The PDK used here is ASAP7 with modified .lib files: the timing, capacitance and power values were changed, while the .lef, .gds and wire RC files are unchanged. All results below are for the modified .lib, and differ from what the original PDK gives.

--- src/rtl/rom_fetch_pkg.sv ---
// rom_fetch_pkg: shared definitions for the program-ROM fetch unit.
//   ADDR_W / DATA_W : ROM address and word widths (256 x 16 program ROM).
//   fetch_state_e   : fetch controller states {IDLE, RUN, DRAIN}.
//   fetch_entry_t   : a fetched word tagged with the address it came from.
//   pc_inc()        : next sequential fetch address, wrapping at 2**ADDR_W.
package rom_fetch_pkg;

    localparam int ADDR_W = 8;
    localparam int DATA_W = 16;

    typedef enum logic [1:0] {
        ST_IDLE  = 2'd0,
        ST_RUN   = 2'd1,
        ST_DRAIN = 2'd2
    } fetch_state_e;

    typedef struct packed {
        logic [ADDR_W-1:0] pc;
        logic [DATA_W-1:0] data;
    } fetch_entry_t;

    // Sequential successor; natural overflow gives the 0xFF -> 0x00 wrap.
    function automatic logic [ADDR_W-1:0] pc_inc(input logic [ADDR_W-1:0] pc);
        return pc + {{(ADDR_W-1){1'b0}}, 1'b1};
    endfunction

endpackage

--- src/rtl/rom_fetch_skid.sv ---
// rom_fetch_skid: 2-entry output FIFO for the fetch unit (built only when
// ROM_FETCH_SKID_EN is defined). Entry 0 is always the head, so the outputs
// come straight from flops.
//   clock, reset        : clock and synchronous active-high reset
//   flush               : discard all entries (count -> 0), overrides push
//   push, push_entry    : write one tagged word
//   pop                 : head consumed this cycle
//   head, head_valid    : current head entry and its valid flag
//   count               : current occupancy (0..2)
`ifdef ROM_FETCH_SKID_EN
module rom_fetch_skid
    import rom_fetch_pkg::*;
(
    input  logic         clock,
    input  logic         reset,
    input  logic         flush,
    input  logic         push,
    input  fetch_entry_t push_entry,
    input  logic         pop,
    output fetch_entry_t head,
    output logic         head_valid,
    output logic [1:0]   count
);

    fetch_entry_t entry0_q, entry0_d;
    fetch_entry_t entry1_q, entry1_d;
    logic [1:0]   count_q, count_d;
    logic         valid_q, valid_d;
    logic [1:0]   count_after_pop_s;

    // Next-state: shift on pop, then write the push into the first free slot.
    always_comb begin
        entry0_d = entry0_q;
        entry1_d = entry1_q;
        if (pop && (count_q != 2'd0)) begin
            count_after_pop_s = count_q - 2'd1;
            entry0_d          = entry1_q;
        end else begin
            count_after_pop_s = count_q;
        end
        // The issue rule guarantees a push never lands on a full FIFO.
        if (push) begin
            if (count_after_pop_s == 2'd0) begin
                entry0_d = push_entry;
            end else begin
                entry1_d = push_entry;
            end
        end else begin
            entry1_d = entry1_d;
        end
        if (flush) begin
            count_d = 2'd0;
        end else begin
            count_d = count_after_pop_s + {1'b0, push};
        end
        valid_d = (count_d != 2'd0);
    end

    // FIFO storage and occupancy registers.
    always_ff @(posedge clock) begin
        if (reset) begin
            entry0_q <= {$bits(fetch_entry_t){1'b0}};
            entry1_q <= {$bits(fetch_entry_t){1'b0}};
            count_q  <= 2'd0;
            valid_q  <= 1'b0;
        end else begin
            entry0_q <= entry0_d;
            entry1_q <= entry1_d;
            count_q  <= count_d;
            valid_q  <= valid_d;
        end
    end

    assign head       = entry0_q;
    assign head_valid = valid_q;
    assign count      = count_q;

endmodule
`endif

--- src/rtl/rom_fetch_unit.sv ---
// rom_fetch_unit: initiator for the 256x16 synchronous program ROM. Owns the
// fetch PC, absorbs the ROM's one-cycle read latency and presents each word
// with its address to the decoder over valid/ready.
// Build option: define ROM_FETCH_SKID_EN for a 2-entry skid FIFO on the output
// (1 word/cycle); otherwise a single output register (1 word / 2 cycles).
// Ports:
//   clock, reset               : clock (also the ROM clock), sync active-high reset
//   start, start_addr          : in IDLE, begin fetching at start_addr
//   redirect, redirect_addr    : in RUN, flush and refetch from redirect_addr
//   halt                       : stop issuing, deliver buffered words, go IDLE
//   rom_address, rom_q         : ROM address out, ROM data in (1-cycle latency)
//   instr_valid/data/pc, instr_ready : decoder handshake
//   busy                       : controller not in IDLE
module rom_fetch_unit
    import rom_fetch_pkg::*;
(
    input  logic              clock,
    input  logic              reset,
    input  logic              start,
    input  logic [ADDR_W-1:0] start_addr,
    input  logic              redirect,
    input  logic [ADDR_W-1:0] redirect_addr,
    input  logic              halt,
    output logic [ADDR_W-1:0] rom_address,
    input  logic [DATA_W-1:0] rom_q,
    output logic              instr_valid,
    output logic [DATA_W-1:0] instr_data,
    output logic [ADDR_W-1:0] instr_pc,
    input  logic              instr_ready
    ,
    output logic              busy
);

    fetch_state_e      state_q, state_d;
    logic [ADDR_W-1:0] pc_q, pc_d;
    logic              inflight_q, inflight_d;
    logic [ADDR_W-1:0] tag_q, tag_d;
    logic              busy_q, busy_d;

    logic              pop_s;
    logic              push_s;
    logic              flush_s;
    logic              issue_s;
    logic              can_issue_s;

    assign pop_s = instr_valid && instr_ready;

`ifdef ROM_FETCH_SKID_EN
    fetch_entry_t push_entry_s;
    fetch_entry_t head_s;
    logic         head_valid_s;
    logic [1:0]   occ_s;
    logic [2:0]   slots_used_s;

    // Room check counts the word still in flight against the FIFO after this cycle's pop.
    always_comb begin
        push_entry_s.pc   = tag_q;
        push_entry_s.data = rom_q;
        slots_used_s      = {1'b0, occ_s} - {2'b00, pop_s} + {2'b00, inflight_q};
        can_issue_s       = (slots_used_s < 3'd2);
    end

    rom_fetch_skid u_skid (
        .clock      (clock),
        .reset      (reset),
        .flush      (flush_s),
        .push       (push_s),
        .push_entry (push_entry_s),
        .pop        (pop_s),
        .head       (head_s),
        .head_valid (head_valid_s),
        .count      (occ_s)
    );

    assign instr_valid = head_valid_s;
    assign instr_data  = head_s.data;
    assign instr_pc    = head_s.pc;
`else
    logic              out_valid_q, out_valid_d;
    logic [DATA_W-1:0] out_data_q, out_data_d;
    logic [ADDR_W-1:0] out_pc_q, out_pc_d;

    // Single output register: issue only when the returning word has a free slot.
    always_comb begin
        can_issue_s = !inflight_q && (!out_valid_q || instr_ready);
        out_valid_d = out_valid_q;
        out_data_d  = out_data_q;
        out_pc_d    = out_pc_q;
        if (flush_s) begin
            out_valid_d = 1'b0;
        end else if (push_s) begin
            out_valid_d = 1'b1;
            out_data_d  = rom_q;
            out_pc_d    = tag_q;
        end else if (pop_s) begin
            out_valid_d = 1'b0;
        end else begin
            out_valid_d = out_valid_q;
        end
    end

    // Output register.
    always_ff @(posedge clock) begin
        if (reset) begin
            out_valid_q <= 1'b0;
            out_data_q  <= {DATA_W{1'b0}};
            out_pc_q    <= {ADDR_W{1'b0}};
        end else begin
            out_valid_q <= out_valid_d;
            out_data_q  <= out_data_d;
            out_pc_q    <= out_pc_d;
        end
    end

    assign instr_valid = out_valid_q;
    assign instr_data  = out_data_q;
    assign instr_pc    = out_pc_q;
`endif

    // Controller next-state: halt beats redirect; a redirect flush also drops the in-flight word.
    always_comb begin
        state_d = state_q;
        pc_d    = pc_q;
        issue_s = 1'b0;
        flush_s = 1'b0;
        case (state_q)
            ST_IDLE: begin
                if (start) begin
                    state_d = ST_RUN;
                    pc_d    = start_addr;
                end else begin
                    state_d = ST_IDLE;
                end
            end
            ST_RUN: begin
                if (halt) begin
                    state_d = ST_DRAIN;
                    flush_s = redirect;
                end else if (redirect) begin
                    pc_d    = redirect_addr;
                    flush_s = 1'b1;
                end else if (can_issue_s) begin
                    issue_s = 1'b1;
                    pc_d    = pc_inc(pc_q);
                end else begin
                    pc_d = pc_q;
                end
            end
            ST_DRAIN: begin
                if (!inflight_q && !instr_valid) begin
                    state_d = ST_IDLE;
                end else begin
                    state_d = ST_DRAIN;
                end
            end
            default: begin
                state_d = ST_IDLE;
            end
        endcase
        // A read always returns the cycle after issue, so inflight lives exactly one cycle.
        inflight_d = issue_s;
        tag_d      = issue_s ? pc_q : tag_q;
        push_s     = inflight_q && !flush_s;
        busy_d     = (state_d != ST_IDLE);
    end

    // Controller registers.
    always_ff @(posedge clock) begin
        if (reset) begin
            state_q    <= ST_IDLE;
            pc_q       <= {ADDR_W{1'b0}};
            inflight_q <= 1'b0;
            tag_q      <= {ADDR_W{1'b0}};
            busy_q     <= 1'b0;
        end else begin
            state_q    <= state_d;
            pc_q       <= pc_d;
            inflight_q <= inflight_d;
            tag_q      <= tag_d;
            busy_q     <= busy_d;
        end
    end

    // The ROM address is the PC itself; re-reading a held address is harmless.
    assign rom_address = pc_q;
    assign busy        = busy_q;

endmodule

--- config.mk ---
export PLATFORM = asap7
export DESIGN_NAME = rom_fetch_unit
export DESIGN_NICKNAME = d
export VERILOG_FILES = /design/src/rtl/rom_fetch_pkg.sv /design/src/rtl/rom_fetch_skid.sv /design/src/rtl/rom_fetch_unit.sv
export SDC_FILE = /design/constraint.sdc
export NUM_CORES = 1
export LEC_CHECK = 0
export ABC_CLOCK_PERIOD_IN_PS = 350
export BC_NLDM_LIB_FILES = /design/modified/asap7sc7p5t_AO_RVT_FF_nldm_211120.lib /design/modified/asap7sc7p5t_INVBUF_RVT_FF_nldm_220122.lib /design/modified/asap7sc7p5t_OA_RVT_FF_nldm_211120.lib /design/modified/asap7sc7p5t_SIMPLE_RVT_FF_nldm_211120.lib /design/modified/asap7sc7p5t_SEQ_RVT_FF_nldm_220123.lib
export BUFFER_PORTS_ARGS = -buffer_cell BUFx3_ASAP7_75t_R
export CAP_MARGIN = 10
export CORE_UTILIZATION = 55
export CORNER = BC
export CTS_CLUSTER_DIAMETER = 25
export DETAILED_ROUTE_END_ITERATION = 8
export GPL_ROUTABILITY_DRIVEN = 0
export PLACE_DENSITY = 0.85
export REMOVE_ABC_BUFFERS = 1
export SYNTH_ARGS = -nofsm -noshare
export SYNTH_HDL_FRONTEND = slang
export SYNTH_SLANG_ARGS = --single-unit
--- constraint.sdc ---
# times in ps, capacitances in fF
create_clock -name clock -period 350 [get_ports clock]
set_clock_uncertainty 20 [all_clocks]
set_input_delay 87.5 -clock clock [delete_from_list [all_inputs] [get_ports clock]]
set_output_delay 87.5 -clock clock [all_outputs]
set_load 5 [all_outputs]
--- asap7_excerpts/config.mk ---
# Some lines of asap7/config.mk
# A value set with ?= is a default, which the design's own settings replace.
export DONT_USE_CELLS          = *x1p*_ASAP7* *xp*_ASAP7*
export DONT_USE_CELLS          += SDF* ICG*
export IO_PLACER_H             ?= M4
export IO_PLACER_V             ?= M5
export PLACE_DENSITY ?= 0.60
export MIN_ROUTING_LAYER       ?= M2
export MIN_CLK_ROUTING_LAYER   ?= M4
export MAX_ROUTING_LAYER       ?= M7
--- asap7_excerpts/tech.lef ---
# Some lines of asap7/lef/asap7_tech_1x_201209.lef
LAYER M2
  TYPE ROUTING ;
  DIRECTION HORIZONTAL ;
  WIDTH 0.018 ;
  PITCH 0.045 0.036 ;
END M2
LAYER M3
  TYPE ROUTING ;
  DIRECTION VERTICAL ;
  PITCH 0.036 ;
  WIDTH 0.018 ;
END M3
LAYER M4
  TYPE ROUTING ;
  DIRECTION HORIZONTAL ;
  PITCH 0.048 ;
  WIDTH 0.024 ;
END M4
LAYER M5
  TYPE ROUTING ;
  DIRECTION VERTICAL ;
  PITCH 0.048 ;
  WIDTH 0.024 ;
END M5
LAYER M6
  TYPE ROUTING ;
  DIRECTION HORIZONTAL ;
  PITCH 0.064 ;
  WIDTH 0.032 ;
END M6
LAYER M7
  TYPE ROUTING ;
  DIRECTION VERTICAL ;
  PITCH 0.064 ;
  WIDTH 0.032 ;
  TYPE ROUTING ;
  DIRECTION VERTICAL ;
END M7
# Some lines of asap7/lef/asap7sc7p5t_28_R_1x_220121a.lef
SITE asap7sc7p5t
  CLASS CORE ;
  SIZE 0.054 BY 0.270 ;
END asap7sc7p5t
--- asap7_excerpts/setRC.tcl ---
# Some lines of asap7/setRC.tcl
# Resistance in kohm and capacitance in fF, per um of wire. Final timing uses extracted values instead.
set_layer_rc -layer M2 -resistance 4.62311E-02 -capacitance 1.84542E-01
set_layer_rc -layer M3 -resistance 3.63251E-02 -capacitance 1.53955E-01
set_layer_rc -layer M4 -resistance 2.03083E-02 -capacitance 1.89434E-01
set_layer_rc -layer M5 -resistance 1.93005E-02 -capacitance 1.71593E-01
set_layer_rc -layer M6 -resistance 1.18619E-02 -capacitance 1.76146E-01
set_layer_rc -layer M7 -resistance 1.25311E-02 -capacitance 1.47030E-01
set_wire_rc -signal -resistance 3.23151E-02 -capacitance 1.73323E-01
set_wire_rc -clock -resistance 5.13971E-02 -capacitance 1.44549E-01
--- asap7_excerpts/modified/cells.lib ---
/* modified .lib (not the original values) */
/* Excerpt of the modified library that the flow read. Cells: for some kinds of gate, the type with
   the most total area after synthesis (run 1). It also covers part of the worst setup path after
   layout (run 1). Delay tables are given for some arcs of that path, cut to the rows and columns
   near its slews and loads. Further tables are examples, with their first few index points only.
   All files have the units and conditions of the first. Everything else is left out. */
/* /design/modified/asap7sc7p5t_AO_RVT_FF_nldm_211120.lib (modified) */
library (asap7sc7p5t_AO_RVT_FF_nldm_211120) {
  delay_model : table_lookup;
  capacitive_load_unit (1,ff);
  leakage_power_unit : "1pW";
  time_unit : "1ps";
  voltage_unit : "1V";
  nom_voltage : 0.77;
  lu_table_template (delay_template_7x7_x1) {
    variable_1 : input_net_transition;
    variable_2 : total_output_net_capacitance;
  }
  cell (AO21x1_ASAP7_75t_R) {
    area : 0.08748;
    leakage_power () {
      value : 128.764;
    }
    pin (Y) {
      direction : output;
      function : "(A1 * A2) + (B)";
      timing () {
        related_pin : "A1";
        timing_sense : positive_unate;
        timing_type : combinational;
        cell_rise (delay_template_7x7_x1) {
          index_1 ("5, 10");
          index_2 ("0.72, 1.44, 2.88");
          values ( \
            "8.4908, 10.0572, 12.8628", \
            "9.09537, 10.6643, 13.4662" \
          );
        }
      }
    }
    pin (A1) {
      direction : input;
      capacitance : 0.73781;
      rise_capacitance : 0.73781;
      fall_capacitance : 0.7278;
    }
    pin (A2) {
      direction : input;
      capacitance : 0.754666;
      rise_capacitance : 0.754666;
      fall_capacitance : 0.754461;
    }
    pin (B) {
      direction : input;
      capacitance : 0.755011;
      rise_capacitance : 0.745913;
      fall_capacitance : 0.755011;
    }
  }
}
/* /design/modified/asap7sc7p5t_INVBUF_RVT_FF_nldm_220122.lib (modified) */
library (asap7sc7p5t_INVBUF_RVT_FF_nldm_211120) {
  lu_table_template (delay_template_7x7_x1) {
    variable_1 : input_net_transition;
    variable_2 : total_output_net_capacitance;
  }
  cell (BUFx2_ASAP7_75t_R) {
    area : 0.0729;
    leakage_power () {
      value : 186.134;
    }
    pin (Y) {
      direction : output;
      function : "A";
    }
    pin (A) {
      direction : input;
      capacitance : 0.69245;
      rise_capacitance : 0.69245;
      fall_capacitance : 0.692047;
    }
  }
  cell (BUFx3_ASAP7_75t_R) {
    area : 0.08748;
    pin (Y) {
      direction : output;
      function : "A";
      timing () {
        related_pin : "A";
        timing_sense : positive_unate;
        timing_type : combinational;
        cell_rise (delay_template_7x7_x1) {
          index_1 ("20, 40");
          index_2 ("2.88, 5.76");
          values ( \
            "21.6938, 25.2891", \
            "26.1993, 29.835" \
          );
        }
      }
    }
    pin (A) {
      direction : input;
      capacitance : 0.832216;
      rise_capacitance : 0.832039;
      fall_capacitance : 0.832216;
    }
  }
  cell (INVx1_ASAP7_75t_R) {
    area : 0.04374;
    leakage_power () {
      value : 39.7918;
    }
    pin (Y) {
      direction : output;
      function : "!A";
      timing () {
        related_pin : "A";
        timing_sense : negative_unate;
        timing_type : combinational;
        cell_rise (delay_template_7x7_x1) {
          index_1 ("10, 20, 40");
          index_2 ("1.44, 2.88, 5.76");
          values ( \
            "9.38648, 13.4694, 21.6009", \
            "12.3634, 17.1995, 25.3354", \
            "16.4632, 22.9415, 32.7512" \
          );
        }
      }
    }
    pin (A) {
      direction : input;
      capacitance : 0.936691;
      rise_capacitance : 0.936639;
      fall_capacitance : 0.936691;
    }
  }
}
/* /design/modified/asap7sc7p5t_OA_RVT_FF_nldm_211120.lib (modified) */
library (asap7sc7p5t_OA_RVT_FF_nldm_211120) {
  lu_table_template (delay_template_7x7_x1) {
    variable_1 : input_net_transition;
    variable_2 : total_output_net_capacitance;
  }
  power_lut_template (power_template_7x7_x1) {
    variable_1 : input_transition_time;
    variable_2 : total_output_net_capacitance;
  }
  cell (OA211x2_ASAP7_75t_R) {
    area : 0.11664;
    leakage_power () {
      value : 174.693;
    }
    pin (Y) {
      direction : output;
      function : "(A1 * B * C) + (A2 * B * C)";
      timing () {
        related_pin : "A1";
        timing_sense : positive_unate;
        timing_type : combinational;
        cell_rise (delay_template_7x7_x1) {
          index_1 ("5, 10, 20");
          index_2 ("1.44, 2.88");
          values ( \
            "12.7769, 14.6807", \
            "13.7139, 15.5546", \
            "15.518, 17.4033" \
          );
        }
      }
      internal_power () {
        related_pin : "C";
        when : "(!A1 * A2 * B)";
        rise_power (power_template_7x7_x1) {
          index_1 ("5, 10");
          index_2 ("1.44, 2.88");
          values ( \
            "0.16931, 0.173736", \
            "0.16774, 0.172016" \
          );
        }
      }
    }
    pin (A1) {
      direction : input;
      capacitance : 0.568224;
      rise_capacitance : 0.563471;
      fall_capacitance : 0.568224;
    }
    pin (A2) {
      direction : input;
      capacitance : 0.59894;
      rise_capacitance : 0.59857;
      fall_capacitance : 0.59894;
    }
    pin (B) {
      direction : input;
      capacitance : 0.458868;
      rise_capacitance : 0.458868;
      fall_capacitance : 0.451806;
    }
    pin (C) {
      direction : input;
      capacitance : 0.469624;
      rise_capacitance : 0.469624;
      fall_capacitance : 0.461099;
    }
  }
}
/* /design/modified/asap7sc7p5t_SIMPLE_RVT_FF_nldm_211120.lib (modified) */
library (asap7sc7p5t_SIMPLE_RVT_FF_nldm_250407) {
  lu_table_template (delay_template_7x7) {
    variable_1 : input_net_transition;
    variable_2 : total_output_net_capacitance;
  }
  power_lut_template (power_template_7x7) {
    variable_1 : input_transition_time;
    variable_2 : total_output_net_capacitance;
  }
  cell (AND2x2_ASAP7_75t_R) {
    area : 0.08748;
    cell_leakage_power : 181.865;
    leakage_power () {
      value : 181.865;
    }
    pin (Y) {
      direction : output;
      function : "(A * B)";
      timing () {
        related_pin : "A";
        timing_sense : positive_unate;
        timing_type : combinational;
        cell_rise (delay_template_7x7) {
          index_1 ("5, 10");
          index_2 ("1.44, 2.88");
          values ( \
            "10.8483, 12.7058", \
            "11.5723, 13.4281" \
          );
        }
      }
    }
    pin (A) {
      direction : input;
      capacitance : 0.616424;
      rise_capacitance : 0.616424;
      fall_capacitance : 0.604117;
    }
    pin (B) {
      direction : input;
      capacitance : 0.628942;
      rise_capacitance : 0.627992;
      fall_capacitance : 0.628942;
    }
  }
  cell (NAND2x1_ASAP7_75t_R) {
    area : 0.08748;
    cell_leakage_power : 126.329;
    leakage_power () {
      value : 126.329;
    }
    pin (Y) {
      direction : output;
      function : "(!A) + (!B)";
      timing () {
        related_pin : "A";
        timing_sense : negative_unate;
        timing_type : combinational;
        cell_rise (delay_template_7x7) {
          index_1 ("5, 10");
          index_2 ("0.72, 1.44");
          values ( \
            "8.29779, 10.4402", \
            "10.0516, 12.2068" \
          );
        }
      }
      internal_power () {
        related_pin : "B";
        rise_power (power_template_7x7) {
          index_1 ("5, 10");
          index_2 ("0.72, 1.44, 2.88");
          values ( \
            "0.165755, 0.181224, 0.195377", \
            "0.151178, 0.164599, 0.180209" \
          );
        }
      }
    }
    pin (A) {
      direction : input;
      capacitance : 1.10056;
      rise_capacitance : 1.10056;
      fall_capacitance : 1.06622;
    }
    pin (B) {
      direction : input;
      capacitance : 1.10216;
      rise_capacitance : 1.10052;
      fall_capacitance : 1.10216;
    }
  }
  cell (NOR2x1_ASAP7_75t_R) {
    area : 0.08748;
    cell_leakage_power : 71.103;
    leakage_power () {
      value : 71.103;
    }
    pin (Y) {
      direction : output;
      function : "(!A * !B)";
      timing () {
        related_pin : "A";
        timing_sense : negative_unate;
        timing_type : combinational;
        cell_rise (delay_template_7x7) {
          index_1 ("5, 10");
          index_2 ("0.72, 1.44, 2.88");
          values ( \
            "6.45256, 8.24906, 11.7628", \
            "7.61158, 9.46542, 12.9967" \
          );
        }
      }
    }
    pin (A) {
      direction : input;
      capacitance : 1.20928;
      rise_capacitance : 1.16855;
      fall_capacitance : 1.20928;
    }
    pin (B) {
      direction : input;
      capacitance : 1.22565;
      rise_capacitance : 1.22565;
      fall_capacitance : 1.22348;
    }
  }
  cell (OR4x1_ASAP7_75t_R) {
    area : 0.10206;
    cell_leakage_power : 88.7771;
    leakage_power () {
      value : 88.7771;
    }
    pin (Y) {
      direction : output;
      function : "(A) + (B) + (C) + (D)";
      timing () {
        related_pin : "A";
        timing_sense : positive_unate;
        timing_type : combinational;
        cell_rise (delay_template_7x7) {
          index_1 ("5, 10");
          index_2 ("0.72, 1.44");
          values ( \
            "11.6802, 14.0918", \
            "13.349, 15.7636" \
          );
        }
      }
    }
    pin (A) {
      direction : input;
      capacitance : 0.768608;
      rise_capacitance : 0.768608;
      fall_capacitance : 0.766795;
    }
    pin (B) {
      direction : input;
      capacitance : 0.717965;
      rise_capacitance : 0.704508;
      fall_capacitance : 0.717965;
    }
    pin (C) {
      direction : input;
      capacitance : 0.716431;
      rise_capacitance : 0.701609;
      fall_capacitance : 0.716431;
    }
    pin (D) {
      direction : input;
      capacitance : 0.737618;
      rise_capacitance : 0.721504;
      fall_capacitance : 0.737618;
    }
  }
  cell (XNOR2x2_ASAP7_75t_R) {
    area : 0.16038;
    cell_leakage_power : 280.944;
    leakage_power () {
      value : 280.944;
    }
    pin (Y) {
      direction : output;
      function : "(A * B) + (!A * !B)";
      timing () {
        related_pin : "A";
        timing_sense : non_unate;
        timing_type : combinational;
        cell_rise (delay_template_7x7) {
          index_1 ("5, 10, 20");
          index_2 ("1.44, 2.88");
          values ( \
            "19.2838, 21.3925", \
            "20.3584, 22.4721", \
            "22.239, 24.35" \
          );
        }
      }
    }
    pin (A) {
      direction : input;
      capacitance : 1.07142;
      rise_capacitance : 1.06507;
      fall_capacitance : 1.07142;
    }
    pin (B) {
      direction : input;
      capacitance : 1.0042;
      rise_capacitance : 1.0042;
      fall_capacitance : 0.909035;
    }
  }
}
/* /design/modified/asap7sc7p5t_SEQ_RVT_FF_nldm_220123.lib (modified) */
library (asap7sc7p5t_SEQ_RVT_FF_nldm_220123) {
  lu_table_template (delay_template_7x7) {
    variable_1 : input_net_transition;
    variable_2 : total_output_net_capacitance;
  }
  power_lut_template (passive_power_template_7x1) {
    variable_1 : input_transition_time;
  }
  cell (DFFHQNx1_ASAP7_75t_R) {
    area : 0.2916;
    leakage_power () {
      value : 168.782;
    }
    pin (QN) {
      direction : output;
      function : "IQN";
      timing () {
        related_pin : "CLK";
        timing_sense : non_unate;
        timing_type : rising_edge;
        cell_fall (delay_template_7x7) {
          index_1 ("20, 40, 80");
          index_2 ("5.76, 11.52");
          values ( \
            "49.2001, 62.514", \
            "52.7279, 66.0324", \
            "57.3886, 70.6785" \
          );
        }
      }
    }
    pin (CLK) {
      direction : input;
      capacitance : 0.51157;
      rise_capacitance : 0.5071;
      fall_capacitance : 0.51157;
      internal_power () {
        when : "(!D * !QN)";
        fall_power (passive_power_template_7x1) {
          index_1 ("5, 10, 20");
          values ( \
            "0.386867, 0.383744, 0.380965" \
          );
        }
      }
    }
    pin (D) {
      direction : input;
      capacitance : 0.608923;
      rise_capacitance : 0.608923;
      fall_capacitance : 0.606871;
    }
    ff (IQN,IQNN) {
      clocked_on : "CLK";
      next_state : "!D";
    }
  }
}
Results with the modified .lib:
### Cells and area after synthesis (run 1), for the excerpt's cell types

Cells by type
* DFFHQNx1: count 45, area 13.122 µm²
* OA211x2: count 37, area 4.316 µm²
* NAND2x1: count 41, area 3.587 µm²
* INVx1: count 46, area 2.012 µm²
* AO21x1: count 10, area 0.875 µm²
* BUFx2: count 12, area 0.875 µm²
* AND2x2: count 6, area 0.525 µm²
* NOR2x1: count 5, area 0.437 µm²
* OR4x1: count 2, area 0.204 µm²
* XNOR2x2: count 1, area 0.160 µm²
* types not in the excerpt (20): count 38, area 4.593 µm²
* total: count 243, area 30.705 µm²

### Worst setup path after layout (run 1), arc by arc

Extracted parasitics: loads include the wires, and delays are computed at the effective capacitance, not at the whole load.

* kind: flip-flop to output port
* launch clock arrival: 50.1 ps

Arcs
* DFFHQNx1: timing arc CLK -> QN, edges rise -> fall, wire delay to the input 0.0 ps, slew at the input 33.3 ps, fanout 6, load capacitance 5.79 fF, cell delay 51.5 ps
* INVx1: timing arc A -> Y, edges fall -> rise, wire delay to the input 0.1 ps, slew at the input 35.5 ps, fanout 3, load capacitance 2.72 fF, cell delay 20.8 ps
* BUFx3: timing arc A -> Y, edges rise -> rise, wire delay to the input 0.3 ps, slew at the input 26.5 ps, fanout 1, load capacitance 5.16 fF, cell delay 25.8 ps

* data arrival time: 149.2 ps
* data required time: 242.5 ps
* slack: 93.3 ps

Results with the modified .lib:
==> summary.txt, run 1 <==
Outcome
  • Status: finished, final reports clean

Logic synthesis
  • Synthesized instance count: about 240
  • Syn avg cell area: 0.1264 µm²
  • Mapped Area: 30.71 µm²
  • Synth warn: 1
  • Yosys cell types: 30
  • Post-synthesis sequential area ratio: 42.74%
  • Post-synthesis register bit count: 45

Worst setup path
  • Flop2flop setup slack: 97 ps
  • CP startpoint: rom_address[0]
  • Slowest cell delay on critical path: 51 ps
  • Slowest cell on crit path: DFFHQNx1
  • FF-to-FF End: tag_q[4]
  • End point of the critical path: rom_address[0]
  • Origin of the critical flop-to-flop path: state_q[1]
  • Critical Path RT: around 240 ps
  • Crit path cell chain: INVx1 -> BUFx3
  • Worst Reg2Reg Path Length in Cells: 5
  • Setup crit end kind: output pin
  • CP arrival: 149 ps
  • WS Path Type: register to output pin
  • Startpoint types: register
  • Max Fanout on Critical Path: 6

Floorplanning
  • Ports: between 70 and 80
  • Die X: 9.471 µm
  • Die area: 89.70 µm²
  • Die Y: 9.471 µm
  • Core area: 53.93 µm²
  • Row count: 27
  • Initial Util: 56.93%

Power and ir drop
  • Final Power: 0.2673 mW
  • Leakage dissipation: between 30 and 40 nW
  • Power density over cell area: 7059 nW/µm²
  • Worst VDD drop: 2027 µV

Timing
  • Slew Limit Fails: 0
  • Final setup TNS: 0 ps
  • Period utilisation layout: 73.33%
  • Final Setup Violations: 0
  • Worst-Margin Slew: 129.1 ps
  • Worst rel slew slack: 59.65%
  • Tmin final: ~260 ps
  • RSZ-0062 raised after global routing: no
  • Fmax: 3.896 GHz
  • Fin. Hold Viols: 0

Layout
  • Ratio of cells with drive above 1 in the final layout: 44.16%
  • Area delta synth->final: 23.32%
  • Diodes inserted: 0
  • Fin nets: 346

Routing
  • Top Layer Used: M5
  • Wire per inst: approximately 1.5 µm
  • DR pass1 iterations: 4
  • Routed vias: 2199
  • Residual DRC count: 0
  • Drt initial violations: 60
  • M2 WL: ~210 µm
  • Wire length on M4: between 70 and 80 µm
  • WL final: 545 µm
  • M3 routed WL: 236 µm
  • Detail Route Antenna Nets: 0
  • Post-DR vias/cell: 6.075

Global route
  • Remaining global-route overflow: 0
  • Total track usage: under 10%
  • First-pass GRT wire length: 889 µm
  • Vias in the first global route: between 2k and 2.5k
  • Largest net degree at the start of global routing: a little under 50

Clock network
  • CTS tree: done
  • CTS max path bufs: 2
  • CTS buffer count: 5
  • Clk Latency, worst-skew pair: 51 ps
  • H-tree level count: 2
  • Post_cts resized: 0
  • CTS root buffer: BUFx2
  • Reg clk slew, reported paths: between 30 and 40 ps
  • CTS Sinks: 45
  • Hold_buf cts: 0
  • Post-CTS Setup Repair Bufs: 0

Placement
  • Detailed Place HPWL: a little over 400 µm
  • Count of input and output buffers: 71

Worst hold path
  • Hold Crit Class: register to register

Run
  • Max_cap viols: 0
## critical path, delay by kind of cell (launching register included)
kind,cells,cell delay [ps]
flip-flops,1,51
buffers and inverters,2,47
## cell usage after synthesis
library cell | count | area share (%)
OR3x1 | 2 | 0.57
OA21x2 | 4 | 1.3
OR4x2 | 1 | 0.38
AO22x1 | 1 | 0.43
AND2x2 | 6 | 1.7
AND4x1 | 1 | 0.33
AO32x1 | 2 | 0.76
NAND2x1 | 41 | 12
OR5x1 | 1 | 0.38
OR4x1 | 2 | 0.66
XNOR2x2 | 1 | 0.52
INVx1 | 46 | 6.6
INVx2 | 1 | 0.19
DFFHQNx1 | 45 | 43
OR2x4 | 1 | 0.38
BUFx2 | 12 | 2.8
AOI21x1 | 4 | 1.5
BUFx12f | 1 | 0.85
AND4x2 | 2 | 0.76
AO21x1 | 10 | 2.8
OAI21x1 | 2 | 0.76
BUFx6f | 2 | 0.95
AO221x1 | 2 | 0.95
NOR2x1 | 5 | 1.4
OA211x2 | 37 | 14
AOI221x1 | 1 | 0.66
AOI211x1 | 3 | 1.7
AND3x1 | 4 | 1.1
OR2x2 | 2 | 0.57
OR3x2 | 1 | 0.33
## kinds of logic after synthesis
kind of cell / Yosys count / synth area share [%]
buf+inv: 62 / 11.40
simple gates: 69 / 20.32
flops: 45 / 42.74
compound gates: 66 / 25.02
xor+xnor: 1 / 0.5223
## routing by layer
metal  vias to the layer above  global-route usage (%)
M1                         934                       -
M4                          29                   4.394
M7                           -                       0
M2                        1104                   17.13
M5                           0                   2.465
M6                           0                       0
M3                         132                   13.41
## where the power goes
group,total (mW),switching (mW),leakage [nW],internal [mW]
combinational,0.0677,0.0407,29.4,0.0270
clock,0.0813,0.0608,0.784,0.0205
sequential,0.118,0.00974,8.26,0.109
total,0.267,0.111,38.5,0.156
## layout make-up
type / instances / area, µm²
clock inverter: 1 / 0.05832
sequential: 45 / 13.12
tap: 54 / 1.575
timing repair buffer: 73 / 6.444
inverter: 47 / 2.070
clock buffer: 6 / 0.5103
multi-input combinational: 136 / 14.08
fill: 294 / 16.07
## worst min-delay path by stage
stage,from,endpoint,slack [ps],depth (start not counted)
final,rom_address[4],rom_address[4],21,2
after global routing,rom_address[4],rom_address[4],23,2
after CTS,rom_address[4],rom_address[4],21,2
after detailed placement,rom_address[4],rom_address[4],20,2
after global placement,rom_address[4],rom_address[4],20,2
after floorplan,rom_address[4],rom_address[4],19,2
## cells in the final DEF (no fill, tap or decap), types with 2 or more instances in the layout
| master | count |
|---|---|
| NAND2x1 | 41 |
| INVx1 | 46 |
| AO32x1 | 2 |
| BUFx3 | 72 |
| BUFx6f | 2 |
| OR3x1 | 2 |
| AOI211x1 | 3 |
| AND3x1 | 4 |
| AO221x1 | 2 |
| AND2x2 | 6 |
| DFFHQNx1 | 45 |
| OR4x1 | 2 |
| BUFx2 | 5 |
| OA21x2 | 4 |
| OA211x2 | 37 |
| AOI21x1 | 4 |
| NOR2x1 | 5 |
| AO21x1 | 10 |
| OR2x2 | 2 |
| INVx2 | 2 |
| AND4x2 | 2 |
| OAI21x1 | 2 |
## flip-flops by register name, summed over array words and instances, names as in the netlist
register,count
busy,1
inflight_q,1
instr_data,16
instr_pc,8
instr_valid,1
rom_address,8
state_q,2
tag_q,8
## metrics by stage
| step | utilization, % | setup slack [ps] | cell area (µm²) | hold slack (ps) | cells |
|---|---|---|---|---|---|
| after floorplan | - | 91.06 | 29.28 | 19.00 | 228 |
| final | 70.21 | 93.34 | 37.86 | 21.30 | 362 |
| after global placement | 69.15 | 53.95 | 37.30 | 20.37 | 355 |
| after CTS | 70.21 | 91.83 | 37.86 | 21.38 | 362 |
| after global routing | 70.21 | 85.76 | 37.86 | 22.96 | 362 |
| after detailed placement | 69.15 | 49.90 | 37.30 | 20.27 | 355 |
No activity file was read; power rests on OpenSTA's default activity.
==> run 2: changes to the inputs <==
--- a/config.mk
+++ b/config.mk
@@ -5,16 +5,16 @@
 export SDC_FILE = /design/constraint.sdc
 export NUM_CORES = 1
 export LEC_CHECK = 0
-export ABC_CLOCK_PERIOD_IN_PS = 350
+export ABC_CLOCK_PERIOD_IN_PS = 210
 export BC_NLDM_LIB_FILES = /design/modified/asap7sc7p5t_AO_RVT_FF_nldm_211120.lib /design/modified/asap7sc7p5t_INVBUF_RVT_FF_nldm_220122.lib /design/modified/asap7sc7p5t_OA_RVT_FF_nldm_211120.lib /design/modified/asap7sc7p5t_SIMPLE_RVT_FF_nldm_211120.lib /design/modified/asap7sc7p5t_SEQ_RVT_FF_nldm_220123.lib
 export BUFFER_PORTS_ARGS = -buffer_cell BUFx3_ASAP7_75t_R
 export CAP_MARGIN = 10
-export CORE_UTILIZATION = 55
+export CORE_UTILIZATION = 47
 export CORNER = BC
 export CTS_CLUSTER_DIAMETER = 25
 export DETAILED_ROUTE_END_ITERATION = 8
 export GPL_ROUTABILITY_DRIVEN = 0
-export PLACE_DENSITY = 0.85
+export PLACE_DENSITY = 0.77
 export REMOVE_ABC_BUFFERS = 1
 export SYNTH_ARGS = -nofsm -noshare
 export SYNTH_HDL_FRONTEND = slang
==> constraint.sdc (replaced) <==
# times in ps, capacitances in fF
create_clock -name clock -period 210 [get_ports clock]
set_clock_uncertainty 20 [all_clocks]
set_input_delay 52.5 -clock clock [delete_from_list [all_inputs] [get_ports clock]]
set_output_delay 52.5 -clock clock [all_outputs]
set_load 5 [all_outputs]
Results with the modified .lib:
==> run 2 against run 1 <==
The flow now finishes with violations (negative setup slack). Critical path type unchanged. Critical path depth is 1 higher. Non-clock buffer count increased by 42. Setup slack got worse by 98 ps. Core utilization shrank 3.7 points. Final cell count increased by 13%. First-iteration DRC count up 10%.
==> summary.txt, run 2 (same netlist as run 1, synthesis figures left out) <==
Placement
  • Count of input and output buffers: 71 (unchanged)
  • Detailed Place HPWL: 446.3 µm (+8.3%)
  • Placed cells: 371 (+4.5%)
  • Place WS: -2.701 ps (-52.61 ps)

Worst setup path
  • Crit path cell chain: BUFx3 -> INVx2 -> BUFx6f
  • Slowest cell delay on critical path: 40 ps (-12 ps)
  • Slowest cell on crit path: DFFHQNx1
  • Startpoint types: register
  • WS Path Type: register to output pin
  • Setup crit end kind: output pin
  • Max Fanout on Critical Path: 3 (-3)
  • CP arrival: 142 ps (-7 ps)
  • Critical Path RT: 138 ps (-105 ps)

Layout
  • Cell Count, Final, Fillers Out: 409 (+13%)
  • Area delta synth->final: 36.52%
  • Max reg flops: 16 (unchanged)
  • Multi-input logic area: 14.08 µm² (unchanged)
  • Post-layout util: 66.54% (-3.7 points)
  • Fin nets: 388 (+12%)
  • Filler instances: 331 (+13%)
  • Commonest non-fill, non-tap cells in the layout: BUFx3, DFFHQNx1, INVx1, NAND2x1, OA211x2
  • Diodes inserted: 0 (unchanged)
  • Most common cell after layout, fill and taps aside: BUFx3
  • Sequential standard cell area: 13.14 µm² (+0.11%)
  • Ratio of cells with drive above 1 in the final layout: 52.71% (+8.6 points)

Routing
  • WL final: 618 µm (+13%)
  • Post-DR vias/cell: 5.939 (-2.2%)
  • M3 routed WL: 274 µm (+16%)
  • Detail Route Antenna Nets: 0 (unchanged)
  • Drt initial violations: 66 (+10%)
  • Top Layer Used: M5
  • M2 WL: 249 µm (+17%)
  • DR pass1 iterations: 3 (-1)
  • Residual DRC count: 0 (unchanged)
  • Routed vias: 2429 (+10%)
  • Wire per inst: 1.511 µm (+0.36%)
  • Wire length on M4: 75 µm (unchanged)

Worst hold path
  • Hold Crit Class: primary input to register

Clock network
  • Clk Latency, worst-skew pair: 52 ps (about the same)
  • Reg clk slew, reported paths: 37 ps (+4 ps)
  • CTS Sinks: 45 (unchanged)
  • CTS root buffer: BUFx2
  • CTS max path bufs: 2 (unchanged)
  • H-tree level count: 2 (unchanged)
  • CTS buffer count: 5 (unchanged)
  • CTS tree: done

Floorplanning
  • Die Y: 10.08 µm (+6.5%)
  • Die X: 10.08 µm (+6.5%)
  • Initial Util: 48.74% (-8.2 points)
  • Core area: 63.00 µm² (+17%)
  • Row count: 29 (+7.4%)
  • Ports: 72 (unchanged)
  • Die area: 101.6 µm² (+13%)

Global route
  • Largest net degree at the start of global routing: 27 (-45%)
  • Total track usage: 7.651% (+0.057 points)
  • First-pass GRT wire length: 1.018 mm (+15%)
  • Vias in the first global route: 2416 (+18%)
  • Remaining global-route overflow: 0 (unchanged)

Timing
  • Final setup TNS: -7.641 ps (-7.641 ps)
  • PnR worst setup slack: -4.877 ps (-98.22 ps)
  • Fmax: 4.654 GHz
  • Tmin final: 214.9 ps
  • RSZ-0062 raised after global routing: yes
  • Worst-Margin Slew: 78.28 ps (-50.85 ps)
  • Final Setup Violations: 2 (+2)
  • Worst rel slew slack: 75.54% (+16 points)
  • Period utilisation layout: 102.3%
  • Fin. Hold Viols: 0 (unchanged)
  • Slew Limit Fails: 0 (unchanged)
  • WHS: 2.060 ps (-19.24 ps)

Power and ir drop
  • Flop pwr share: 40.7% (-3.6 points)
  • Power density over cell area: 11300 nW/µm² (+60%)
  • Leakage dissipation: 46.79 nW (+22%)
  • P_int: 0.2752 mW (+76%)
  • Combinational power share: 29.9% (+4.6 points)
  • Clock power share: 29.3% (-1.1 points)
  • Psw: 0.1985 mW (+78%)
  • Switching Fraction: 41.89% (+0.27 points)
  • Worst VDD drop: 3550 µV (+75%)

Run
  • Max_cap viols: 0 (unchanged)

Outcome
  • Status: finished with violations
  • Failing checks: negative setup slack
[run 2: layout make-up]
type                       instances  area share (%)
timing repair buffer             115           24.42
clock inverter                     2          0.2087
sequential                        45           31.34
tap                               58           4.035
clock buffer                       6           1.217
multi-input combinational        136           33.60
inverter                          47           5.183
[run 2: worst max-delay path: cells and delay by family, from the launching register on]
| family | cells | cell delay, ps |
|---|---|---|
| buf+inv | 3 | 50 |
| flops | 1 | 40 |
[run 2: what timing repair did]
action	CTS	global route
hold buffers	20	2
pin swaps	0	3
gates resized for setup	8	7
hold endpoints to repair	22	2
setup endpoints to repair	8	8
setup buffers	7	2
[run 2: per-layer routing]
layer  vias up  global-route usage, %
M7           -                      0
M6           0                      0
M5           0                  2.367
M4          23                  3.893
M3         131                  14.95
M2        1256                  16.26
M1        1019                      -
[run 2: power groups by stage]
stage | clock, mW | sequential [mW] | combinational [mW]
after floorplan | 0 | 0.202 | 0.0752
after global placement | 0 | 0.199 | 0.124
after detailed placement | 0 | 0.200 | 0.125
after CTS | 0.140 | 0.192 | 0.140
after global routing | 0.150 | 0.194 | 0.148
final | 0.139 | 0.193 | 0.142
[run 2: metrics by stage]
step | power, mW | instance area (µm²)
after floorplan | 0.2773 | 29.28
after global placement | 0.3230 | 38.70
after detailed placement | 0.3242 | 38.70
after CTS | 0.4724 | 41.45
after global routing | 0.4916 | 41.92
final | 0.4737 | 41.92
[run 2: worst paths after layout]
path	startpoint	end	slack, ps	depth (start not counted)
min reg2reg	tag_q[3]	instr_pc[3]	24	2
max reg2reg	rom_address[4]	rom_address[7]	4	6
min	redirect_addr[5]	rom_address[5]	2	4
max	rom_address[0]	rom_address[0]	-5	3
==> run 3: changes to the inputs <==
--- a/config.mk
+++ b/config.mk
@@ -14,7 +14,7 @@
 export CTS_CLUSTER_DIAMETER = 25
 export DETAILED_ROUTE_END_ITERATION = 8
 export GPL_ROUTABILITY_DRIVEN = 0
-export PLACE_DENSITY = 0.77
+export PLACE_DENSITY = 0.88
 export REMOVE_ABC_BUFFERS = 1
 export SYNTH_ARGS = -nofsm -noshare
 export SYNTH_HDL_FRONTEND = slang
Results with the modified .lib:
==> run 3 against run 2 <==
First-iteration DRC count up 21%. The flow still finishes with violations (negative setup slack). Sequential cell count unchanged. Core utilization down 0.56 points. Design area down 0.83%. Register-to-register slack worse by 3 ps. Fmax up 1.2%. Combinational power about the same. Clock power down 10%. Worst hold slack better by 1.1 ps.
==> summary.txt, run 3 (same netlist as run 1, synthesis figures left out) <==
Outcome
  • Status: finished with violations
  • Failing checks: negative setup slack

Routing
  • Residual DRC count: 0 (unchanged)
  • Post-DR vias/cell: 6.076 (+2.3%)
  • Wire per inst: 1.547 µm (+2.4%)
  • DR pass1 iterations: 4 (+1)
  • Detail Route Antenna Nets: 0 (unchanged)
  • Drt initial violations: 80 (+21%)
  • Routed vias: 2467 (+1.6%)
  • WL final: 628 µm (+1.6%)

Timing
  • Fmax: 4.712 GHz (+1.2%)
  • Tmin final: 212.2 ps (-2.637 ps)
  • RSZ-0062 raised after global routing: yes
  • Worst-Margin Slew: 80.93 ps (+2.656 ps)
  • Final Setup Violations: 2 (unchanged)
  • Period utilisation layout: 101.1% (-1.3 points)
  • PnR worst setup slack: -2.240 ps (+2.637 ps)
  • Slew Limit Fails: 0 (unchanged)
  • Worst rel slew slack: 74.71% (-0.83 points)
  • Fin. Hold Viols: 0 (unchanged)
  • WHS: 3.175 ps (+1.115 ps)

Worst setup path
  • Startpoint types: register
  • Crit path cell chain: BUFx3 -> INVx2 -> BUFx6f
  • Max Fanout on Critical Path: 2 (-1)
  • WS Path Type: register to output pin
  • Critical Path RT: 138 ps (about the same)
  • Setup crit end kind: output pin
  • Slowest cell delay on critical path: 40 ps (about the same)
  • CP arrival: 140 ps (-3 ps)
  • Slowest cell on crit path: DFFHQNx1

Layout
  • Fin nets: 386 (-0.52%)
  • Filler instances: 310 (-6.3%)
  • Multi-input logic area: 14.08 µm² (unchanged)
  • Max reg flops: 16 (unchanged)
  • Post-layout util: 65.98% (-0.56 points)
  • Area delta synth->final: 35.38%
  • Diodes inserted: 0 (unchanged)
  • Commonest non-fill, non-tap cells in the layout: BUFx3, DFFHQNx1, NAND2x1
  • Sequential standard cell area: 13.14 µm² (unchanged)
  • Ratio of cells with drive above 1 in the final layout: 52.59% (-0.12 points)
  • Most common cell after layout, fill and taps aside: BUFx3

Floorplanning
  • Die Y: 10.08 µm (unchanged)
  • Die area: 101.6 µm² (unchanged)
  • Initial Util: 48.74% (unchanged)
  • Row count: 29 (unchanged)
  • Core area: 63.00 µm² (unchanged)
  • Ports: 72 (unchanged)
  • Die X: 10.08 µm (unchanged)

Clock network
  • Reg clk slew, reported paths: 34 ps (-3 ps)
  • Clk Latency, worst-skew pair: 52 ps (about the same)
  • CTS buffer count: 5 (unchanged)
  • CTS max path bufs: 2 (unchanged)
  • CTS Sinks: 45 (unchanged)
  • CTS tree: done
  • CTS root buffer: BUFx2
  • H-tree level count: 2 (unchanged)

Global route
  • Remaining global-route overflow: 0 (unchanged)
  • Vias in the first global route: 2360 (-2.3%)
  • Total track usage: 7.840% (+0.19 points)
  • First-pass GRT wire length: 1.044 mm (+2.6%)
  • Largest net degree at the start of global routing: 34 (+26%)

Worst hold path
  • Hold Crit Class: primary input to register

Power and ir drop
  • Worst VDD drop: 2615 µV (-26%)
  • Power density over cell area: 11050 nW/µm² (-2.2%)
  • Leakage dissipation: 46.14 nW (-1.4%)
  • Final Power: 0.4593 mW (-3.0%)

Placement
  • Detailed Place HPWL: 449.6 µm (+0.74%)
  • Count of input and output buffers: 71 (unchanged)
  • Place WS: -1.962 ps (+0.7392 ps)

Run
  • Max_cap viols: 0 (unchanged)
## run 3: cell count changes in the layout (fill, tap and decap cells not counted), sizes merged
cell | previous run | this run
BUF | 121 | 119
INV | 49 | 48
## run 3: worst paths after layout
| kind | start | to | slack [ps] | depth (start not counted) |
|---|---|---|---|---|
| worst min-delay path | start_addr[4] | rom_address[4] | 3 | 4 |
| worst max register to register | rom_address[3] | rom_address[7] | 1 | 6 |
| worst max-delay path | rom_address[2] | rom_address[2] | -2 | 3 |
| worst min register to register | tag_q[7] | instr_pc[7] | 23 | 2 |
## run 3: final cells by class
class                           instances  area share (%)
Inverter                               47           5.226
Timing Repair Buffer                  113           24.06
Sequential cell                        45           31.60
Multi-Input combinational cell        136           33.88
Clock buffer                            6           1.052
Clock inverter                          1          0.1052
Tap cell                               58           4.069
## run 3: metrics by stage
| stage | std cells | cell area (µm²) | setup TNS (ps) |
|---|---|---|---|
| final | 406 | 41.57 | -3.700 |
| after global routing | 406 | 41.57 | -17.70 |
| after CTS | 402 | 41.17 | -5.523 |
| after detailed placement | 370 | 38.61 | -10.76 |
| after global placement | 370 | 38.61 | -2.408 |
| after floorplan | 228 | 29.28 | -541.0 |
## run 3: worst max-delay path, delay by kind of cell (launching register included)
kind,cells,cell delay [ps]
buffers and inverters,3,48
DFF,1,40
## run 3: timing repair
item / CTS / global route
pin swaps: 0 / 1
hold buffers: 19 / 3
gates resized for setup: 8 / 5
setup buffers: 7 / 1
endpoints found under the hold margin: 22 / 3
setup endpoints to repair: 8 / 7
## run 3: power by group
part / switching (mW) / total, mW / internal (mW)
clock network: 0.0989 / 0.125 / 0.0266
logic: 0.0823 / 0.141 / 0.0588
registers: 0.0116 / 0.193 / 0.181
## run 3: metal layers
metal	vias to the layer above	track usage [%]	routed length [µm]
M4	24	3.731	81
M3	158	14.26	286
M1	1014	-	-
M7	-	0	0
M5	0	2.198	15
M6	0	0	0
M2	1271	18.32	245
